$ cat config.mk
export PLATFORM = asap7
export DESIGN_NAME = dmem_arbiter_flat
export DESIGN_NICKNAME = d
export VERILOG_FILES = /design/src/rtl/dmem_arbiter_if.sv /design/src/rtl/dmem_arbiter.sv /design/src/flat_wrapper.sv
export SDC_FILE = /design/constraint.sdc
export NUM_CORES = 1
export LEC_CHECK = 0
export ABC_AREA = 1
export BUFFER_PORTS_ARGS = -buffer_cell BUFx4_ASAP7_75t_R
export CAP_MARGIN = 40
export CORE_ASPECT_RATIO = 0.5
export CORE_MARGIN = 1
export CORE_UTILIZATION = 38
export CORNER = WC
export CTS_CLUSTER_SIZE = 25
export DETAILED_ROUTE_END_ITERATION = 7
export GPL_TIMING_DRIVEN = 0
export PLACE_DENSITY = 0.75
export SETUP_SLACK_MARGIN = 30.0
export SYNTH_ARGS = -nofsm -noshare
export SYNTH_HDL_FRONTEND = slang
export SYNTH_SLANG_ARGS = --single-unit
$ cat constraint.sdc
# times in ps, capacitances in fF
create_clock -name clk -period 880 [get_ports clk]
set_input_delay 132 -clock clk [delete_from_list [all_inputs] [get_ports clk]]
set_output_delay 132 -clock clk [all_outputs]
set_load 5 [all_outputs]
$ cat src/rtl/dmem_arbiter_if.sv
// dmem_arbiter_if: core and host request ports plus the shared data-memory port.
interface dmem_arbiter_if #(parameter int AW = 8, parameter int DW = 8);
    logic          c_req, c_we, c_gnt, c_rvalid;
    logic [AW-1:0] c_addr;
    logic [DW-1:0] c_wdata, c_rdata;
    logic          h_req, h_we, h_lock, h_gnt, h_rvalid;
    logic [AW-1:0] h_addr;
    logic [DW-1:0] h_wdata, h_rdata;
    logic          mem_en, mem_we;
    logic [AW-1:0] mem_addr;
    logic [DW-1:0] mem_wdata, mem_rdata;

    modport master (
        output c_req, c_we, c_addr, c_wdata, h_req, h_we, h_lock, h_addr, h_wdata, mem_rdata,
        input  c_gnt, c_rvalid, c_rdata, h_gnt, h_rvalid, h_rdata, mem_en, mem_we, mem_addr, mem_wdata
    );
    modport slave (
        input  c_req, c_we, c_addr, c_wdata, h_req, h_we, h_lock, h_addr, h_wdata, mem_rdata,
        output c_gnt, c_rvalid, c_rdata, h_gnt, h_rvalid, h_rdata, mem_en, mem_we, mem_addr, mem_wdata
    );
endinterface

$ cat src/rtl/dmem_arbiter.sv
// dmem_arbiter: round-robin core/host arbiter for one data memory with host burst lock.
// Define ARB_STATS_EN to add saturating 16-bit grant counters c_cnt_o/h_cnt_o.
module dmem_arbiter #(
    parameter int AW = 8,
    parameter int DW = 8
) (
    input logic           clk,
    input logic           reset,
    dmem_arbiter_if.slave bus
`ifdef ARB_STATS_EN
    ,
    output logic [15:0]   c_cnt_o,
    output logic [15:0]   h_cnt_o
`endif
);
    localparam logic CORE = 1'b0;
    localparam logic HOST = 1'b1;

    logic          owner_q, owner_d, lock_q, lock_d;
    logic          c_rd_q, h_rd_q, c_gnt, h_gnt;
    logic [DW-1:0] c_rdata_q, h_rdata_q, wdata_d;
    logic [AW-1:0] addr_d;

    always_ff @(posedge clk) begin
        if (reset) begin
            owner_q   <= HOST;
            lock_q    <= 1'b0;
            c_rd_q    <= 1'b0;
            h_rd_q    <= 1'b0;
            c_rdata_q <= '0;
            h_rdata_q <= '0;
        end else begin
            owner_q   <= owner_d;
            lock_q    <= lock_d;
            c_rd_q    <= c_gnt & ~bus.c_we;
            h_rd_q    <= h_gnt & ~bus.h_we;
            c_rdata_q <= c_rd_q ? bus.mem_rdata : c_rdata_q;
            h_rdata_q <= h_rd_q ? bus.mem_rdata : h_rdata_q;
        end
    end

    // Core loses a contended cycle only to a locked host or when it owned the last access.
    always_comb begin
        c_gnt   = ~reset & bus.c_req & ~(bus.h_req & (lock_q | (owner_q == CORE)));
        h_gnt   = ~reset & bus.h_req & ~c_gnt;
        owner_d = c_gnt ? CORE : h_gnt ? HOST : owner_q;
        lock_d  = bus.h_req & bus.h_lock & (h_gnt | lock_q);
    end

    always_comb begin
        addr_d        = c_gnt ? bus.c_addr : h_gnt ? bus.h_addr : '0;
        wdata_d       = c_gnt ? bus.c_wdata : h_gnt ? bus.h_wdata : '0;
        bus.c_gnt     = c_gnt;
        bus.h_gnt     = h_gnt;
        bus.mem_en    = c_gnt | h_gnt;
        bus.mem_we    = c_gnt ? bus.c_we : h_gnt & bus.h_we;
        bus.mem_addr  = addr_d;
        bus.mem_wdata = wdata_d;
        bus.c_rvalid  = c_rd_q & ~reset;
        bus.h_rvalid  = h_rd_q & ~reset;
        bus.c_rdata   = reset ? '0 : c_rd_q ? bus.mem_rdata : c_rdata_q;
        bus.h_rdata   = reset ? '0 : h_rd_q ? bus.mem_rdata : h_rdata_q;
    end

`ifdef ARB_STATS_EN
    logic [15:0] c_cnt_q, h_cnt_q;

    always_ff @(posedge clk) begin
        if (reset) begin
            c_cnt_q <= '0;
            h_cnt_q <= '0;
        end else begin
            c_cnt_q <= c_cnt_q + 16'(c_gnt && (c_cnt_q != 16'hFFFF));
            h_cnt_q <= h_cnt_q + 16'(h_gnt && (h_cnt_q != 16'hFFFF));
        end
    end

    assign c_cnt_o = c_cnt_q;
    assign h_cnt_o = h_cnt_q;
`endif
endmodule

$ cat src/flat_wrapper.sv
// flat-port wrapper written by rule: the top's interface ports become plain ports
module dmem_arbiter_flat 
#(
    parameter int AW = 8,
    parameter int DW = 8
)
  (clk, reset, bus_c_req, bus_c_we, bus_c_addr, bus_c_wdata, bus_h_req, bus_h_we, bus_h_lock, bus_h_addr, bus_h_wdata, bus_mem_rdata, bus_c_gnt, bus_c_rvalid, bus_c_rdata, bus_h_gnt, bus_h_rvalid, bus_h_rdata, bus_mem_en, bus_mem_we, bus_mem_addr, bus_mem_wdata);
  dmem_arbiter_if #(.AW(AW), .DW(DW)) bus_i ();
  input logic clk;
  input logic reset;
  input wire logic [$bits(bus_i.c_req)-1:0] bus_c_req;
  input wire logic [$bits(bus_i.c_we)-1:0] bus_c_we;
  input wire logic [$bits(bus_i.c_addr)-1:0] bus_c_addr;
  input wire logic [$bits(bus_i.c_wdata)-1:0] bus_c_wdata;
  input wire logic [$bits(bus_i.h_req)-1:0] bus_h_req;
  input wire logic [$bits(bus_i.h_we)-1:0] bus_h_we;
  input wire logic [$bits(bus_i.h_lock)-1:0] bus_h_lock;
  input wire logic [$bits(bus_i.h_addr)-1:0] bus_h_addr;
  input wire logic [$bits(bus_i.h_wdata)-1:0] bus_h_wdata;
  input wire logic [$bits(bus_i.mem_rdata)-1:0] bus_mem_rdata;
  output wire logic [$bits(bus_i.c_gnt)-1:0] bus_c_gnt;
  output wire logic [$bits(bus_i.c_rvalid)-1:0] bus_c_rvalid;
  output wire logic [$bits(bus_i.c_rdata)-1:0] bus_c_rdata;
  output wire logic [$bits(bus_i.h_gnt)-1:0] bus_h_gnt;
  output wire logic [$bits(bus_i.h_rvalid)-1:0] bus_h_rvalid;
  output wire logic [$bits(bus_i.h_rdata)-1:0] bus_h_rdata;
  output wire logic [$bits(bus_i.mem_en)-1:0] bus_mem_en;
  output wire logic [$bits(bus_i.mem_we)-1:0] bus_mem_we;
  output wire logic [$bits(bus_i.mem_addr)-1:0] bus_mem_addr;
  output wire logic [$bits(bus_i.mem_wdata)-1:0] bus_mem_wdata;
  assign bus_i.c_req = bus_c_req;
  assign bus_i.c_we = bus_c_we;
  assign bus_i.c_addr = bus_c_addr;
  assign bus_i.c_wdata = bus_c_wdata;
  assign bus_i.h_req = bus_h_req;
  assign bus_i.h_we = bus_h_we;
  assign bus_i.h_lock = bus_h_lock;
  assign bus_i.h_addr = bus_h_addr;
  assign bus_i.h_wdata = bus_h_wdata;
  assign bus_i.mem_rdata = bus_mem_rdata;
  assign bus_c_gnt = bus_i.c_gnt;
  assign bus_c_rvalid = bus_i.c_rvalid;
  assign bus_c_rdata = bus_i.c_rdata;
  assign bus_h_gnt = bus_i.h_gnt;
  assign bus_h_rvalid = bus_i.h_rvalid;
  assign bus_h_rdata = bus_i.h_rdata;
  assign bus_mem_en = bus_i.mem_en;
  assign bus_mem_we = bus_i.mem_we;
  assign bus_mem_addr = bus_i.mem_addr;
  assign bus_mem_wdata = bus_i.mem_wdata;
  dmem_arbiter #(.AW(AW), .DW(DW)) u_core (.clk(clk), .reset(reset), .bus(bus_i));
endmodule
==> results.py <==
metrics = {
    "place": {
        "io_buffers": 83,
        "dp.final_hpwl_um": 362,
        "place.gp.congestion": 0.554,
        "place_area_um2": 28.1,
    },
    "timing": {
        "relSlewSlack_pct": 53.7,
        "period_needed_ps": 603,
        "hold_viol": 0,
        "rsz0062_at_grt": "no",
        "fmax_mhz": 1660,
        "fin_crit_sh_pct": 68.5,
        "tightest_slew_ps": 148,
        "tns_ps": 0,
        "final-setup-viol-count": 0,
        "finClkSkew_ps": 3.97,
        "slew_violations": 0,
    },
    "clock_network": {
        "clk_latency_ps": 66,
        "htreeDepth": 1,
        "clock_sinks": 20,
        "cts_buffers": 3,
        "cts_hold_buffers": 0,
        "cts_tree": "built",
        "clk_path_buf_depth": 2,
        "post_cts_resized": 0,
        "cts_setup_buffers": 0,
        "cts_root_buffer": "BUFx2",
        "clk_pin_slew_ps": 48,
    },
    "synthesis": {
        "yosys.area_share.simple_pct": 27.3,
        "synthAdderAreaFrac_pct": 0,
        "synth_nets": 200,
        "avgSynthCellArea_um2": 0.121,
        "ys.flop_type": "DFFHQNx1",
        "ys_seq_elements": 20,
        "synthTopCellsByCount": "24 x BUFx2, 24 x INVx1, 20 x DFFHQNx1",
        "synth_xor_area_share_pct": 0,
        "synth.top_cell.area_share_pct": 31.4,
        "ys_seq_area_share_pct": 31.4,
        "synth-compound-area-share_pct": 24.4,
        "synthArstFlopShare_pct": 0,
        "synth_largest_area_cell": "DFFHQNx1",
        "synth_area_leaders": "DFFHQNx1 31%, NAND3x1 15%, OAI21x1 12%",
        "synth_cells": 153,
        "yosysWarnings": 1,
        "syn-cell-area_um2": 18.6,
        "synth.distinct_cells": 14,
        "synth_comb_area_leader": "simple AND/OR/NAND/NOR gates",
    },
    "critical_path": {
        "path_class": "in -> out",
        "worst-r2r-cell-count": 5,
        "reg2reg_from": "u_core.c_rd_q",
        "worstPathRequired_ps": 748,
        "r2r-end": "u_core.c_rdata_q[7]",
        "crit_path_end_kind": "output pin",
        "r2r_slack_ps": 580,
        "worstPathMaxFanout": 10,
        "crit_arrival_ps": 471,
        "crit_path_start_kind": "input port",
    },
    "final_layout": {
        "multi_input_area_um2": 9.58,
        "final_nets": 288,
        "drive_above_1_share_pct": 54.4,
        "stdcell_area_um2": 28.3,
        "antenna_cells": 0,
        "area_delta_synth_final_pct": 52.5,
        "regArea_um2": 5.83,
        "fill_cells": 251,
    },
    "drt": {
        "vias": 1608,
        "first_pass_iters": 2,
        "wl_per_cell_um": 1.53,
        "first_iter_violations": 40,
        "routed_wl_um": 422,
        "drt-vias-per-instance": 5.85,
        "drc": 0,
        "drtAntennaViolNets": 0,
    },
    "grt": {
        "grt_pass1_vias": 1686,
        "grt_pass1_wl_um": 707,
        "globalRouteTotalUtil_pct": 6.61,
        "grt-ovfl-total": 0,
        "grt_max_degree": 11,
    },
    "pwr": {
        "leakage_nw": 422,
        "irDropWorstVdd_mv": 0.863,
        "power.density_nw_per_um2": 1940,
    },
    "floorplanning": {
        "design.core.area_um2": 47.8,
        "die_x_um": 11.9,
        "die_area_um2": 82.5,
        "die_h_um": 6.94,
        "io_pins": 85,
        "start_util_pct": 38.9,
        "rows": 18,
    },
    "hold_path": {
        "holdCritPathClass": "in -> reg",
        "hold_end": "u_core.h_rd_q",
        "worstHoldStart": "bus_h_we",
        "worstHoldPathCells": 2,
    },
    "run": {
        "drv_cap": 0,
    },
    "run_status": {
        "status": "finished clean",
    },
}
## worst max-delay path, cell delays in order
cell	delay (ps)
BUFx4	27
INVx1	20
NOR2x2	51
INVx2	28
OAI21x1	77
BUFx6f	62
OAI21x1	19
BUFx4	51
## cell usage in the layout, fill, tap and decap left out
master and count:
OA211x2 16, DFFHQNx1 20, INVx2 1, BUFx2 27, NAND3x1 17, AND3x1 1, AO21x1 1, BUFx6f 2
NOR2x2 1, NOR2x1 6, BUFx4 83, AOI21x1 3, INVx1 24, NAND2x1 18, OAI21x1 19
## worst max-delay path by stage
stage / startpoint / end / slack (ps) / cells after the start
finish: bus_c_req / bus_mem_addr[4] / 277 / 8
global route: bus_c_req / bus_mem_addr[1] / 259 / 8
CTS: bus_c_req / bus_mem_addr[4] / 275 / 8
detailed placement: bus_c_req / bus_mem_addr[4] / 276 / 8
global placement: bus_c_req / bus_mem_addr[4] / 279 / 8
floorplan: reset / bus_h_gnt / 355 / 6
## state kept, by name (all words and copies together) (netlist names)
name and count:
u_core.h_rd_q 1, u_core.h_rdata_q 8, u_core.c_rdata_q 8, u_core.lock_q 1, u_core.c_rd_q 1, u_core.owner_q 1
## cell type report
class	instances	area share [%]
multi-input cells	82	33.8
repair buffers	83	29.9
flip-flops and latches	20	20.6
plain buffers	26	7.21
inverters	25	3.92
well taps	36	3.71
clock buffers	3	0.773
## kinds of logic after synthesis
family | after synthesis
buffers and inverters | 51
and+or+nand+nor | 43
AOI/OAI and AO/OA | 39
DFF | 20
## power by group
part | internal [W] | switching [W] | total [W] | leakage (nW)
sequential | 0.0000225 | 0.000000489 | 0.0000230 | 53.6
combinational | 0.0000112 | 0.0000116 | 0.0000232 | 366
clock | 0.00000277 | 0.00000594 | 0.00000871 | 2.83
## layer usage
| layer | up-vias | routed length, um | GRT usage (%) | part of all wire [%] |
|---|---|---|---|---|
| M7 | - | 0 | 0 | 0 |
| M6 | 0 | 0 | 0 | 0 |
| M5 | 0 | 33 | 3.35 | 7.8 |
| M4 | 51 | 72 | 6.03 | 17 |
| M3 | 120 | 187 | 11.9 | 44 |
| M2 | 784 | 129 | 11.7 | 31 |
| M1 | 653 | - | - | - |
## per-stage QoR
stage / std cells / setup WS (ps) / hold slack [ps] / utilization, % / total power (W)
6_report: 275 / 277 / 82.2 / 59.2 / 0.0000549
5_1_grt: 275 / 259 / 77.9 / 59.2 / 0.0000566
4_1_cts: 275 / 275 / 80.9 / 59.2 / 0.0000553
3_5_place_dp: 272 / 276 / 91.1 / 58.8 / 0.0000473
3_3_place_gp: 272 / 279 / 89.1 / 58.8 / 0.0000471
2_1_floorplan: 153 / 355 / 84.7 / - / 0.0000374
(Power assumes the default switching activity.)
